**src/rtl/alu_multicycle.sv**
```systemverilog
// alu_multicycle
//   Registered, handshaked execute-stage ALU.
//   Single-cycle ops (AND, OR, ADD, SUB, SLL, SRL, SLTU) complete at the accept
//   edge. Iterative ops (MULU shift-add, DIVU restoring) run for WIDTH cycles
//   while in_ready is held low.
//
// Ports
//   clk        rising-edge clock
//   reset      asynchronous, active-high reset
//   in_valid   operands/opcode valid
//   in_ready   block can accept (IDLE and not in reset)
//   aluCtrl    4-bit opcode
//   input1     operand A
//   input2     operand B
//   result     registered result (low half / quotient)
//   result_hi  MULU high half, DIVU remainder, else 0
//   zero       registered (input1 == input2) of the accepted op
//   done       one-cycle pulse when the outputs above are updated
//   illegal    registered: accepted opcode undefined or disabled
module alu_multicycle #(
    parameter int WIDTH         = 32,
    parameter int ENABLE_MULDIV = 1
) (
    input  logic             clk,
    input  logic             reset,
    input  logic             in_valid,
    output logic             in_ready,
    input  logic [3:0]       aluCtrl,
    input  logic [WIDTH-1:0] input1,
    input  logic [WIDTH-1:0] input2,
    output logic [WIDTH-1:0] result,
    output logic [WIDTH-1:0] result_hi,
    output logic             zero,
    output logic             done,
    output logic             illegal
);

    localparam int SW = $clog2(WIDTH);
    localparam logic [SW-1:0] CNT_LAST = SW'(WIDTH - 1);

    typedef enum logic {
        IDLE,
        BUSY
    } state_e;

    state_e           state_q, state_d;
    logic [SW-1:0]    cnt_q, cnt_d;
    logic [WIDTH-1:0] result_q, result_d;
    logic [WIDTH-1:0] resultHi_q, resultHi_d;
    logic             zero_q, zero_d;
    logic             done_q, done_d;
    logic             illegal_q, illegal_d;

    // Iterative working set: hiWork is the partial product high half or the
    // running remainder, loWork is the multiplier being consumed or the
    // dividend being turned into the quotient.
    logic [WIDTH-1:0] hiWork_q, hiWork_d;
    logic [WIDTH-1:0] loWork_q, loWork_d;
    logic [WIDTH-1:0] opB_q, opB_d;
    logic             isDiv_q, isDiv_d;
    logic             zeroPend_q, zeroPend_d;

    logic [WIDTH-1:0] singleLo;
    logic [WIDTH-1:0] singleHi;
    logic             decIllegal;
    logic             decIter;
    logic             decDiv;
    logic [SW-1:0]    shamt;

    logic [WIDTH:0]   mulSum;
    logic [WIDTH:0]   divShift;
    logic             divGe;
    logic [WIDTH-1:0] divDiff;
    logic [WIDTH-1:0] iterHi;
    logic [WIDTH-1:0] iterLo;

    assign in_ready  = (state_q == IDLE) && !reset;
    assign result    = result_q;
    assign result_hi = resultHi_q;
    assign zero      = zero_q;
    assign done      = done_q;
    assign illegal   = illegal_q;

    assign shamt = input2[SW-1:0];

    // Opcode decode and single-cycle results. DIVU by zero is resolved here
    // so it never enters the iterative path.
    always_comb begin
        singleLo   = '0;
        singleHi   = '0;
        decIllegal = 1'b0;
        decIter    = 1'b0;
        decDiv     = 1'b0;
        case (aluCtrl)
            4'b0000: singleLo = input1 & input2;
            4'b0001: singleLo = input1 | input2;
            4'b0010: singleLo = input1 + input2;
            4'b0011: singleLo = input1 - input2;
            4'b0100: singleLo = input1 << shamt;
            4'b0101: singleLo = input1 >> shamt;
            4'b0110: singleLo = {{(WIDTH-1){1'b0}}, (input1 < input2)};
            4'b0111: begin
                if (ENABLE_MULDIV != 0) decIter = 1'b1;
                else                    decIllegal = 1'b1;
            end
            4'b1000: begin
                if (ENABLE_MULDIV == 0) begin
                    decIllegal = 1'b1;
                end else if (input2 == '0) begin
                    singleLo = '1;
                    singleHi = input1;
                end else begin
                    decIter = 1'b1;
                    decDiv  = 1'b1;
                end
            end
            default: decIllegal = 1'b1;
        endcase
    end

    // One iteration of each algorithm. Multiply adds the multiplicand when the
    // current multiplier bit is set and shifts the pair right; divide shifts
    // the next dividend bit into the remainder and subtracts when it fits.
    // The remainder stays below the divisor, so the difference fits in WIDTH.
    always_comb begin
        mulSum   = loWork_q[0] ? ({1'b0, hiWork_q} + {1'b0, opB_q}) : {1'b0, hiWork_q};
        divShift = {hiWork_q, loWork_q[WIDTH-1]};
        divGe    = (divShift >= {1'b0, opB_q});
        divDiff  = divShift[WIDTH-1:0] - opB_q;
        if (isDiv_q) begin
            iterHi = divGe ? divDiff : divShift[WIDTH-1:0];
            iterLo = {loWork_q[WIDTH-2:0], divGe};
        end else begin
            iterHi = mulSum[WIDTH:1];
            iterLo = {mulSum[0], loWork_q[WIDTH-1:1]};
        end
    end

    // Control FSM and output next-state. IDLE writes single-cycle results at
    // the accept edge; BUSY iterates and publishes on the counter==0 edge.
    always_comb begin
        state_d    = state_q;
        cnt_d      = cnt_q;
        result_d   = result_q;
        resultHi_d = resultHi_q;
        zero_d     = zero_q;
        done_d     = 1'b0;
        illegal_d  = illegal_q;
        hiWork_d   = hiWork_q;
        loWork_d   = loWork_q;
        opB_d      = opB_q;
        isDiv_d    = isDiv_q;
        zeroPend_d = zeroPend_q;
        unique case (state_q)
            IDLE: begin
                if (in_valid) begin
                    if (decIter) begin
                        state_d    = BUSY;
                        cnt_d      = CNT_LAST;
                        hiWork_d   = '0;
                        loWork_d   = input1;
                        opB_d      = input2;
                        isDiv_d    = decDiv;
                        zeroPend_d = (input1 == input2);
                    end else begin
                        result_d   = singleLo;
                        resultHi_d = singleHi;
                        zero_d     = (input1 == input2);
                        illegal_d  = decIllegal;
                        done_d     = 1'b1;
                    end
                end
            end
            BUSY: begin
                hiWork_d = iterHi;
                loWork_d = iterLo;
                if (cnt_q == '0) begin
                    state_d    = IDLE;
                    result_d   = iterLo;
                    resultHi_d = iterHi;
                    zero_d     = zeroPend_q;
                    illegal_d  = 1'b0;
                    done_d     = 1'b1;
                end else begin
                    cnt_d = cnt_q - 1'b1;
                end
            end
            default: state_d = IDLE;
        endcase
    end

    // State and datapath registers; reset aborts any iteration in progress.
    always_ff @(posedge clk or posedge reset) begin
        if (reset) begin
            state_q    <= IDLE;
            cnt_q      <= '0;
            result_q   <= '0;
            resultHi_q <= '0;
            zero_q     <= 1'b0;
            done_q     <= 1'b0;
            illegal_q  <= 1'b0;
            hiWork_q   <= '0;
            loWork_q   <= '0;
            opB_q      <= '0;
            isDiv_q    <= 1'b0;
            zeroPend_q <= 1'b0;
        end else begin
            state_q    <= state_d;
            cnt_q      <= cnt_d;
            result_q   <= result_d;
            resultHi_q <= resultHi_d;
            zero_q     <= zero_d;
            done_q     <= done_d;
            illegal_q  <= illegal_d;
            hiWork_q   <= hiWork_d;
            loWork_q   <= loWork_d;
            opB_q      <= opB_d;
            isDiv_q    <= isDiv_d;
            zeroPend_q <= zeroPend_d;
        end
    end

endmodule

```
**config.mk**
```make
export PLATFORM = asap7
export DESIGN_NAME = alu_multicycle
export DESIGN_NICKNAME = d
export VERILOG_FILES = /design/src/rtl/alu_multicycle.sv
export SDC_FILE = /design/constraint.sdc
export NUM_CORES = 1
export LEC_CHECK = 0
export ABC_AREA = 1
export BUFFER_PORTS_ARGS = -buffer_cell BUFx2_ASAP7_75t_R
export CAP_MARGIN = 20
export CORE_ASPECT_RATIO = 1.5
export CORE_UTILIZATION = 60
export CORNER = BC
export CTS_BUF_LIST = BUFx4_ASAP7_75t_R BUFx8_ASAP7_75t_R
export DETAILED_ROUTE_END_ITERATION = 16
export HOLD_SLACK_MARGIN = 15.0
export PLACE_DENSITY = 0.82
export SETUP_SLACK_MARGIN = 15.0
export SYNTH_ARGS = -nofsm -noshare
export SYNTH_HDL_FRONTEND = slang
export SYNTH_SLANG_ARGS = --single-unit
```
**constraint.sdc**
```tcl
# times in ps, capacitances in fF
create_clock -name clk -period 680 [get_ports clk]
set_input_delay 34 -clock clk [delete_from_list [all_inputs] [get_ports clk]]
set_output_delay 34 -clock clk [all_outputs]
set_load 2 [all_outputs]
```
# Word level (Yosys, flattened, before mapping)
# Cells that the tools add are included.
[op_classes]
bitwise = 3
shifts = 2
mux = 46
eq_ne = 14
div_mod_pow = 0
n_lt_le_gt_ge = 2
mul = 0
add_sub_neg = 5
reduce_logical = 10
[op_table]
columns = ["operator", "count"]
rows = [
  ["two-way mux 32 bit", 16],
  ["case mux 32 bit (2 select lines)", 4],
  ["case mux 32 bit (8 select lines)", 1],
  ["subtractor 32 bit", 2],
  ["adder 32 x 32 -> 33 bit", 1],
  [">= comparator 33 x 32 -> 1 bit", 1],
  ["two-way mux 33 bit", 1],
  ["adder 32 bit", 1],
  ["AND 32 bit", 1],
  ["equality test 32 bit", 1],
  ["logical NOT 32 bit", 1],
  ["< comparator 32 bit", 1],
  ["bitwise OR 32 bit", 1],
  ["<< shifter 32 x 5 -> 32 bit", 1],
  ["right shift 32 x 5 -> 32 bit", 1],
  ["equality test 4 x 3 -> 1 bit (second input constant)", 4],
  ["two-way mux 1 bit", 15],
  ["two-way mux 5 bit", 3],
  ["case mux 1 bit (2 select lines)", 5],
  ["case mux 5 bit (2 select lines)", 1],
  ["AND reduction 3 bit", 3],
  ["OR reduction 9 bit", 1],
  ["equality test 4 x 2 -> 1 bit (second input constant)", 2],
  ["!= test 2 bit (second input constant)", 4],
  ["10 further kinds", 10],
]
[totals]
n_memories = 0
out_inout_bits = 68
latchBits = 0
ram_bits = 0
reg_bits = 171
romBits = 0

# Longest topological paths before layout
# Gate-level depths: netlist (run 1).
[logic_depth]
depth_word = 6
ltp_mapped = 18
depth_no_buf = 16

# Worst setup path after synthesis (run 1)
# OpenSTA, ideal clock, no wires.
[synth_timing]
kind = "register to register"
startpoint = "register hiWork_q[9]"
endpoint = "register resultHi_q[27], in the netlist result_hi[27]"
path_stages_with_launch = 17
n_path_buf = 2
synth_period_minus_slack_ps = 300.6
setup_time_ps = 15.0
slack_ps = 379.4
t_arrival_ps = 285.5
cell_sequence = "DFFASRHQNx1 > XNOR2x1 > NAND2x1 > NOR2x1 > INVx2 > NOR2x2 > NAND2x1 > AOI21x1 > OAI21x1 > BUFx6f > NAND2x2 > INVx4 > BUFx6f > NOR2x1 > OAI21x1 > NAND2x1 > AOI21x1"
[synth_between]
elab_chain_cells = 5
elab_cells_between_ends = 8
[synth_rtl]
columns = ["item", "line_no", "source"]
rows = [
  ["start: declaration", "57", "logic [WIDTH-1:0] hiWork_q, hiWork_d;"],
  ["start signal: assignment", "215", "hiWork_q <= hiWork_d;"],
  ["adder 32 x 32 -> 33 bit, or another cell as far along", "126", "mulSum = loWork_q[0] ? ({1'b0, hiWork_q} + {1'b0, opB_q}) : {1'b0, hiWork_q};"],
  ["two-way mux 33 bit or two-way mux 32 bit (tied branches)", "126, 131", ""],
  ["two-way mux 32 bit *", "130", "if (isDiv_q) begin"],
  ["two-way mux 32 bit *", "177", "if (cnt_q == '0) begin"],
  ["case mux 32 bit (2 select lines) *", "154", "unique case (state_q)"],
  ["end signal: assignment", "211", "resultHi_q <= resultHi_d;"],
  ["end: declaration", "49", "logic [WIDTH-1:0] resultHi_q, resultHi_d;"],
]
# Mark *: on every way between the ends. The rest lies on a longest branch, timed or not. The select of a mux whose other input is x is not followed.
# A chain may end at the register's enable or synchronous reset.

# Final worst setup path (run 1)
[layout_timing]
startpoint = "register state_q"
endpoint = "register resultHi_q[7], in the netlist result_hi[7]"
[layout_between]
elab_chain_cells = 3
elab_cells_between_ends = 6
[layout_rtl]
columns = ["item", "line_no", "source"]
rows = [
  ["start: declaration", "46", "state_e state_q, state_d;"],
  ["start signal: assignment", "208", "state_q <= state_d;"],
  ["NOT 1 bit (no source line)", "--", ""],
  ["!= test 2 bit (no source line)", "--", ""],
  ["AND reduction 3 bit (no source line)", "--", ""],
]
# Several ways; a longest one is shown, not always the timed one.

==> results of run 1 <==
-- cells in the final DEF (no fill, tap or decap), types with 4 or more instances in the layout --
cell,n
OA21x2,148
DFFASRHQNx1,171
AO21x1,259
AO221x1,34
NOR2x1,459
OR2x2,32
AND3x1,83
TIEHIx1,171
BUFx2,210
XNOR2x2,46
OR4x1,14
MAJx2,23
XOR2x2,106
AOI22x1,8
AND2x2,247
OAI22x1,7
OA211x2,4
INVx2,8
BUFx6f,5
CKINVDCx8,4
AO32x1,24
OAI21x1,387
NAND2x2,8
FAx1,4
NAND2x1,429
XNOR2x1,6
NAND3x1,29
AOI21x1,368
NOR3x1,13
BUFx8,17
BUFx3,18
INVx1,452
-- report_power, final --
group	internal [uW]	switching [uW]	leakage (uW)
registers	528	205	0.0194
logic	1100	1690	0.219
clock network	140	190	0.00446
total	1770	2090	0.242
-- registers in the layout (all words and copies together), names as in the netlist --
name        cells
illegal         1
isDiv_q         1
result         32
result_hi      32
cnt_q           5
state_q         1
done            1
opB_q          32
loWork_q       32
zeroPend_q      1
zero            1
hiWork_q       32
-- stage by stage --
stage / power, uW / cell area (um2)
6_report: 3860 / 412
5_1_grt: 3950 / 412
4_1_cts: 3810 / 411
3_5_place_dp: 3470 / 399
3_3_place_gp: 3460 / 399
2_1_floorplan: 3180 / 399
-- final timing paths --
path | to | cells after the start | slack [ps]
max reg2reg | result_hi[7] | 8 | 191
min reg2reg | cnt_q[4] | 1 | 39
max | result_hi[7] | 8 | 191
min | result_hi[29] | 3 | 16
min in group clk | illegal | 4 | 16
max in group asynchronous | opB_q[10] | 5 | 489
-- repair_timing --
action                                 CTS  global route
gates resized for setup                  0             0
setup endpoints to repair                0             0
endpoints found under the hold margin  114             0
hold buffers                            72             0
-- per-layer routing --
| metal | global-route usage [%] | vias to the layer above | share of wire, % |
|---|---|---|---|
| M1 | - | 12000 | - |
| M2 | 34.5 | 17700 | 24 |
| M3 | 41.1 | 2901 | 51 |
| M4 | 3.51 | 567 | 13 |
| M5 | 14.3 | 16 | 12 |
| M6 | 0.0809 | 8 | 0.14 |
| M7 | 0.716 | - | 0.44 |
-- cell families (layout without fill, tap and decap cells) --
| family | Yosys count | count (layout) | share of synthesized area [%] |
|---|---|---|---|
| xor+xnor | 158 | 158 | 6.50 |
| other cells | 1 | 171 | 0.0112 |
| buf+inv | 699 | 728 | 10.0 |
| compound gates | 1249 | 1249 | 35.3 |
| simple gates | 1325 | 1325 | 30.6 |
| fa+ha+maj | 27 | 27 | 0.980 |
| flops | 171 | 171 | 16.6 |
-- cell type report --
cell class	count	area, um2
clock inverters	15	4.14
tie cells	171	7.48
flip-flops and latches	171	64.8
well taps	230	6.71
multi-input cells	2759	287
repair buffers	234	17.9
inverters	462	20.4
clock buffers	17	2.97
fillers	3641	234
-- worst max-delay path, stage by stage (launching register included) --
cell and delay (ps):
DFFASRHQNx1 44, BUFx6f 21, INVx2 107, NOR2x1 27, INVx1 17, NAND2x2 49, BUFx6f 44, AND2x2 40
AOI21x1 10
==> impl_metrics.py, run 1 <==
metrics = {
    "outcome": {
        "status": "completed",
    },
    "drt": {
        "detail-route-antenna-nets": 0,
        "drt-m2-wl_um": 2980,
        "drt_first_pass_iters": 5,
        "routedWlPerCell_um": 3.04,
        "drt-initial-drc-count": 707,
        "routed-wl-m3_um": 6240,
        "dr_wl_m4_um": 1560,
        "drc": 0,
        "routed_wl_um": 12300,
        "num_vias": 33200,
        "via_per_inst": 8.17,
    },
    "setup_path": {
        "cp_data_required_time_ps": 718,
        "worstPathMaxFanout": 69,
        "critical_path_class": "reg2reg",
        "cp-start-kind": "register",
        "worstReg2RegStart": "state_q",
        "endpoint_kind": "register",
        "critPathLaunch": "state_q",
        "cp_data_arrival_time_ps": 527,
    },
    "global_route": {
        "grt_pass1_wl_um": 17600,
        "grt_util_all_layers_pct": 19.2,
        "grt_pass1_vias": 29900,
        "grt-ovfl-total": 0,
        "grt_max_degree": 117,
    },
    "timing": {
        "setup_viol": 0,
        "fmax_mhz": 2050,
        "hold_ws_ps": 16.1,
        "fin_worst_skew_ps": 5.67,
        "fin_crit_sh_pct": 71.9,
        "rsz0062_at_grt": "false",
        "worst_slew_pin_slew_ps": 257,
        "period_needed_ps": 489,
        "maxSlewViolCount": 0,
        "final.setup.worst_slack_ps": 191,
        "hold_viol_final": 0,
        "timing.slew.headroom_pct": 19.8,
        "fin_tns_setup_ps": 0,
    },
    "clock_network": {
        "clk_pin_slew_ps": 18,
        "cts_buffers": 17,
        "root_buffer": "BUFx8",
        "worstSkewPairLatency_ps": 54,
        "htreeDepth": 4,
        "cts_tree": "built",
        "clockBufferDepth": 2,
        "numClockSinks": 171,
        "post-cts-setup-buffers": 0,
    },
    "synthesis": {
        "synth.ff_latch_count": 171,
        "synthArstFlopShare_pct": 100,
        "syn_area_per_cell_um2": 0.108,
        "synthesis.area_um2": 391,
        "synth_most_common_cell": "NOR2x1",
        "yosys_warnings": 1,
        "yosysTopAreaCell": "DFFASRHQNx1",
        "synthTopCellsByArea": "DFFASRHQNx1, OAI21x1, AOI21x1",
        "synthesis.instances": 3630,
        "synth_top_area_share_pct": 16.6,
        "yosys-top-cells-count": "NOR2x1, INVx1, NAND2x1",
        "synth_ff_type": "DFFASRHQNx1",
        "seq_area_frac_synth_pct": 16.6,
        "synth.distinct_cells": 43,
    },
    "cells_and_area": {
        "fin_cells": 4059,
        "fin_util_pct": 63.8,
        "antenna_cells": 0,
        "area_growth_pct": 5.20,
        "nets": 3891,
        "drive_gt1_share_pct": 23.4,
    },
    "floorplanning": {
        "rows": 115,
        "io_pins": 139,
        "initial_core_util_pct": 60.6,
        "die_x_um": 22.8,
        "die-height_um": 33.3,
        "fp.dieArea_um2": 760,
        "core-area_um2": 646,
    },
    "placed_design": {
        "io_buffers": 138,
        "place.detailed.hpwl_um": 10100,
        "dp_cells": 3954,
        "place_ws_ps": 237,
        "routabilityCongestion": 0.727,
    },
    "job": {
        "cap_violations": 0,
    },
    "min_path": {
        "hold_class": "in2async",
    },
    "pwr": {
        "p_leak_uw": 0.242,
        "ir_drop_uv": 5210,
        "power_per_cell_area_nw_per_um2": 9370,
    },
}
Note: power is estimated with default switching activity, not from simulation.
==> inputs of run 2 (changes only) <==
Settings changed: ABC_AREA 1 to 0, CORE_UTILIZATION 60 to 58, PLACE_DENSITY 0.82 to 0.83.
Clock period 680 ps to 404 ps, I/O delays scaled along.
==> run 2 against run 1 <==
Clock power grew 65%; sequential cell count is the same; combinational power grew 100%; die area shrank 6.0%; utilization shrank 0.62 points; cell area shrank 7.6%; register-to-register slack lost 160 ps; maximum frequency grew 31%; setup slack lost 160 ps; sequential share of layout area grew 1.3 points; global-route usage shrank 0.56 points; non-clock buffer count grew 97.
==> impl_metrics.py, run 2 <==
metrics = {
    "outcome": {
        "status": "completed",
    },
    "timing": {
        "setup_viol": 0,
        "maxSlewViolCount": 0,
        "timing.slew.headroom_pct": 33.6,
        "fin_tns_setup_ps": 0,
        "hold_viol_final": 0,
        "fin_crit_sh_pct": 92.2,
        "fmax_mhz": 2680,
        "fin_worst_skew_ps": 5.62,
        "period_needed_ps": 373,
        "rsz0062_at_grt": "false",
        "worst_slew_pin_slew_ps": 213,
    },
    "cells_and_area": {
        "final_common_cell": "AO21x1",
        "area_growth_pct": 7.48,
        "most-common-layout-cells": "AO21x1, INVx1, BUFx2",
        "nets": 3345,
        "fin_util_pct": 63.1,
        "fill_cells": 3154,
        "drive_gt1_share_pct": 42.2,
        "antenna_cells": 0,
    },
    "synthesis": {
        "yosys-top-cells-count": "AO21x1, INVx1, AND2x2",
        "synthesis.instances": 3015,
        "synthesis.area_um2": 354,
        "yosysTopAreaCell": "DFFASRHQNx1",
        "syn_area_per_cell_um2": 0.117,
        "synthTopCellsByArea": "DFFASRHQNx1, AO21x1, XNOR2x2",
        "synth_ff_type": "DFFASRHQNx1",
        "yosys_warnings": 1,
        "synth.ff_latch_count": 171,
        "synth.distinct_cells": 47,
        "seq_area_frac_synth_pct": 18.3,
        "synthArstFlopShare_pct": 100,
        "synth_top_area_share_pct": 18.3,
        "synth_most_common_cell": "AO21x1",
    },
    "floorplanning": {
        "die_x_um": 22.2,
        "core-area_um2": 602,
        "initial_core_util_pct": 58.7,
        "rows": 111,
        "die-height_um": 32.2,
        "fp.dieArea_um2": 714,
        "io_pins": 139,
    },
    "pwr": {
        "ir_drop_uv": 7830,
        "p_clk_share_pct": 7.1,
        "p_int_uw": 4110,
        "power_frac_seq_pct": 19.0,
        "power_switching_uw": 3570,
        "p_leak_uw": 0.232,
        "power_per_cell_area_nw_per_um2": 20200,
        "comb_power_share_pct": 73.9,
        "p_sw_share_pct": 46.5,
        "p_total_uw": 7680,
    },
    "clock_network": {
        "cts_tree": "built",
        "root_buffer": "BUFx8",
        "numClockSinks": 171,
        "cts-resized-gates": 0,
        "clk_pin_slew_ps": 17,
        "worstSkewPairLatency_ps": 54,
        "clockBufferDepth": 2,
        "htreeDepth": 4,
        "cts_buffers": 17,
    },
    "placed_design": {
        "routabilityCongestion": 0.702,
        "io_buffers": 138,
        "place.detailed.hpwl_um": 8950,
    },
    "setup_path": {
        "cp_data_required_time_ps": 441,
        "cp_data_arrival_time_ps": 410,
        "endpoint_kind": "register",
        "critical_path_class": "reg2reg",
        "worstPathMaxFanout": 21,
        "cp-start-kind": "register",
    },
    "drt": {
        "drc": 0,
        "routedWlPerCell_um": 3.25,
        "detail-route-antenna-nets": 0,
        "drt-initial-drc-count": 1134,
        "via_per_inst": 9.08,
        "drt_first_pass_iters": 6,
        "num_vias": 31800,
        "routed_wl_um": 11400,
    },
    "global_route": {
        "grt_pass1_vias": 28800,
        "grt_util_all_layers_pct": 18.6,
        "grt_pass1_wl_um": 16400,
        "grt-ovfl-total": 0,
        "grt_max_degree": 70,
    },
    "min_path": {
        "hold_class": "in2reg",
    },
    "job": {
        "cap_violations": 0,
    },
}
## run 2: cell types whose count changed after synthesis, moves of 60 or more
| cell | delta |
|---|---|
| OA211x2 | +187 |
| OAI21x1 | -308 |
| NOR2x1 | -354 |
| AO21x1 | +76 |
| AO221x1 | +60 |
| NAND2x1 | -257 |
| XNOR2x2 | +106 |
| INVx1 | -195 |
| AOI21x1 | -298 |
| OR3x1 | +88 |
| OR2x2 | +60 |
## run 2: cell families (layout without fill, tap and decap cells)
family,Yosys count,count (layout),synth area share [%]
and+or+nand+nor,904,904,23.1
adders and majority gates,46,46,1.79
buffers and inverters,529,627,8.96
xor gates and xnor gates,230,230,10.4
DFF,171,171,18.3
other,1,171,0.0124
AOI/OAI and AO/OA,1134,1134,37.4
## run 2: through the flow
stage	instance area, um2	hold slack [ps]	setup WS (ps)	instances
6_report	380	18.1	31.4	3505
5_1_grt	380	16.5	27.5	3505
4_1_cts	380	15.3	39.8	3505
3_5_place_dp	364	38.3	43.6	3351
3_3_place_gp	364	37.2	45.5	3351
2_1_floorplan	361	25.1	68.0	3185
## run 2: power by group through the flow
stage / sequential (uW) / clock, uW / combinational (uW)
5_1_grt: 1470 / 557 / 5800
3_5_place_dp: 1470 / 0 / 5540
2_1_floorplan: 1220 / 0 / 5050
3_3_place_gp: 1460 / 0 / 5480
4_1_cts: 1450 / 536 / 5590
6_report: 1460 / 543 / 5680
## run 2: final cells by class
type / count / area [um2] / share of cell area (%)
timing repair buffer: 331 / 25.9 / 6.81
tap: 222 / 6.47 / 1.70
clock inverter: 15 / 3.79 / 0.997
clock buffer: 17 / 2.97 / 0.783
inverter: 264 / 11.6 / 3.06
sequential: 171 / 64.8 / 17.1
multi-input combinational: 2314 / 257 / 67.6
tie: 171 / 7.48 / 1.97
## run 2: layer usage
| metal | wire length [um] | global-route usage, % | vias to the layer above |
|---|---|---|---|
| M4 | 1600 | 3.58 | 662 |
| M5 | 1070 | 10.9 | 10 |
| M2 | 2660 | 33.9 | 16700 |
| M7 | 11 | 0.179 | - |
| M1 | - | - | 11100 |
| M3 | 6040 | 41.9 | 3313 |
| M6 | 6 | 0 | 2 |
## run 2: worst max-delay path: stages, from the launching register on
cell,delay (ps)
DFFASRHQNx1,77
INVx1,23
OA211x2,34
OR3x1,21
OA21x2,18
AO21x1,20
OR3x1,24
AO21x2,43
BUFx6f,30
OR3x1,26
AND5x1,21
AOI21x1,10
## run 2: final timing paths
kind / end / cells past startpoint / slack, ps / from
setup / recovery: result_hi[3] / 11 / 31 / hiWork_q[17]
hold / removal: opB_q[16] / 4 / 18 / input2[16]
setup reg to reg: result_hi[3] / 11 / 31 / hiWork_q[17]
hold reg to reg: cnt_q[4] / 1 / 39 / cnt_q[4]
max in group asynchronous: hiWork_q[1] / 6 / 268 / reset
min in group asynchronous: result[27] / 5 / 24 / reset
## run 2: repair_timing
item / 4_1_cts / 5_1_grt
setup buffers: 0 / 0
hold buffers: 122 / 0
endpoints found under the hold margin: 154 / 0
==> inputs of run 3 (changes only) <==
==> constraint.sdc (replaced) <==
# times in ps, capacitances in fF
create_clock -name clk -period 404 [get_ports clk]
set_input_delay 101 -clock clk [delete_from_list [all_inputs] [get_ports clk]]
set_output_delay 101 -clock clk [all_outputs]
set_load 2 [all_outputs]
==> run 3 against run 2 <==
Clock skew up 0.79 ps; cell count down 1.6%; die area unchanged; critical path depth up 1; power about the same; combinational power about the same; first-iteration DRC count down 4.7%; utilization down 0.48 points; setup slack worse by 9.0 ps; sequential share of layout area up 0.13 points; non-clock buffer count down 55.
==> impl_metrics.py, run 3 (synthesis gave the netlist of run 2 again) <==
metrics = {
    "outcome": {
        "status": "completed",
    },
    "drt": {
        "via_per_inst": 9.21,
        "routedWlPerCell_um": 3.24,
        "num_vias": 31800,
        "routed_wl_um": 11200,
        "detail-route-antenna-nets": 0,
        "drt-initial-drc-count": 1081,
        "drt_first_pass_iters": 4,
        "drc": 0,
    },
    "clock_network": {
        "worstSkewPairLatency_ps": 54,
        "htreeDepth": 4,
        "cts-resized-gates": 0,
        "post-cts-setup-buffers": 0,
        "numClockSinks": 171,
        "hold_buffers": 0,
        "clockBufferDepth": 2,
        "clk_pin_slew_ps": 17,
        "cts_buffers": 17,
        "root_buffer": "BUFx8",
        "cts_tree": "built",
    },
    "pwr": {
        "power_per_cell_area_nw_per_um2": 20300,
        "p_leak_uw": 0.232,
        "p_int_uw": 4120,
        "power_frac_seq_pct": 19.1,
        "power_switching_uw": 3550,
        "p_total_uw": 7670,
        "p_sw_share_pct": 46.3,
        "comb_power_share_pct": 74.1,
        "p_clk_share_pct": 6.8,
        "ir_drop_uv": 8530,
    },
    "setup_path": {
        "cp_num_buf_inv": 2,
        "max_stage_delay_ps": 56,
        "cp.depth": 12,
        "cp-start-kind": "register",
        "cp_data_required_time_ps": 443,
        "worstPathMaxFanout": 6,
        "cpLargestDelayFamily": "compound AO/OA/AOI/OAI gates",
        "critical_path_class": "reg2reg",
        "crit_slowest_cell": "DFFASRHQNx1",
        "reg2reg_depth": 12,
        "endpoint_kind": "register",
        "cp_data_arrival_time_ps": 421,
        "crit_chain": "INVx1 > FAx1 > MAJx2 > MAJx2 > OA211x2 > OA221x2 > OA221x2 > OA21x2 > OR4x1 > OA211x2 > INVx1 > AO32x1",
    },
    "global_route": {
        "grt_max_degree": 95,
        "grt_pass1_wl_um": 16100,
        "grt_util_all_layers_pct": 18.2,
        "grt-ovfl-total": 0,
        "grt_pass1_vias": 28300,
    },
    "floorplanning": {
        "core-area_um2": 602,
        "die-height_um": 32.2,
        "initial_core_util_pct": 58.7,
        "fp.dieArea_um2": 714,
        "die_x_um": 22.2,
        "io_pins": 139,
        "rows": 111,
    },
    "timing": {
        "fin_tns_setup_ps": 0,
        "fmax_mhz": 2620,
        "fin_crit_sh_pct": 94.5,
        "period_needed_ps": 382,
        "rsz0062_at_grt": "false",
        "setup_viol": 0,
        "fin_worst_skew_ps": 6.41,
        "timing.slew.headroom_pct": 35.7,
        "maxSlewViolCount": 0,
        "worst_slew_pin_slew_ps": 206,
        "hold_viol_final": 0,
    },
    "placed_design": {
        "dpl-instance-area_um2": 371,
        "place.detailed.hpwl_um": 9090,
        "io_buffers": 138,
        "routabilityCongestion": 0.707,
    },
    "cells_and_area": {
        "area_growth_pct": 6.67,
        "final_common_cell": "AO21x1",
        "multiInputGateArea_um2": 257,
        "nets": 3290,
        "fin_util_pct": 62.7,
        "most-common-layout-cells": "AO21x1, INVx1, AND2x2",
        "fill_cells": 3069,
        "regArea_um2": 64.8,
        "antenna_cells": 0,
        "design_area_um2": 377,
        "drive_gt1_share_pct": 41.2,
    },
    "job": {
        "cap_violations": 0,
    },
    "min_path": {
        "hold_class": "reg2reg",
        "hold_depth": 1,
    },
}
-- run 3: changes by cell type in the layout (fill, tap and decap cells not counted), sizes merged --
| cell | delta |
|---|---|
| BUF | -55 |
| INV | +2 |
| CKINVDC | -2 |
-- run 3: final timing paths --
kind / slack, ps / from / endpoint
worst max-delay path: 22 / opB_q[1] / hiWork_q[31]
worst min-delay path: 39 / cnt_q[4] / cnt_q[4]
worst max register to register: 22 / opB_q[1] / hiWork_q[31]
worst min register to register: 39 / cnt_q[4] / cnt_q[4]
max in group asynchronous: 168 / reset / hiWork_q[7]
min in group asynchronous: 60 / reset / hiWork_q[28]
-- run 3: metal layers --
metal / up-vias / routed length (um) / track usage [%]
M1: 11000 / - / -
M2: 16900 / 2640 / 33.4
M3: 3256 / 6030 / 41.9
M4: 561 / 1540 / 2.91
M5: 12 / 955 / 9.66
M6: 6 / 12 / 0.0798
M7: - / 13 / 0.202
-- run 3: stage by stage --
step	worst slack, ps	hold slack [ps]	std cells
after floorplan	15.9	36.4	3185
after global placement	7.89	37.5	3418
after detailed placement	5.59	38.1	3418
after global routing	19.5	39.4	3450
final	22.3	38.6	3450
after CTS	28.0	38.3	3450
-- run 3: power groups by stage --
stage / clock network, uW / registers (uW) / logic, uW
6_report: 522 / 1470 / 5690
5_1_grt: 537 / 1480 / 5810
4_1_cts: 518 / 1450 / 5600
3_5_place_dp: 0 / 1470 / 5570
3_3_place_gp: 0 / 1460 / 5510
2_1_floorplan: 0 / 1220 / 5050
-- run 3: cell type report --
cell class,count,area share (%)
repair buffers,276,6.19
multi-input cells,2314,68.1
inverters,264,3.08
well taps,222,1.72
flip-flops and latches,171,17.2
clock buffers,17,0.789
tie cells,171,1.98
clock inverters,15,0.904
-- run 3: worst register-to-register path: stages (launching register included) --
cell	delay, ps
DFFASRHQNx1	56
INVx1	30
FAx1	31
MAJx2	28
MAJx2	26
OA211x2	30
OA221x2	31
OA221x2	34
OA21x2	23
OR4x1	24
OA211x2	30
INVx1	8
AO32x1	18
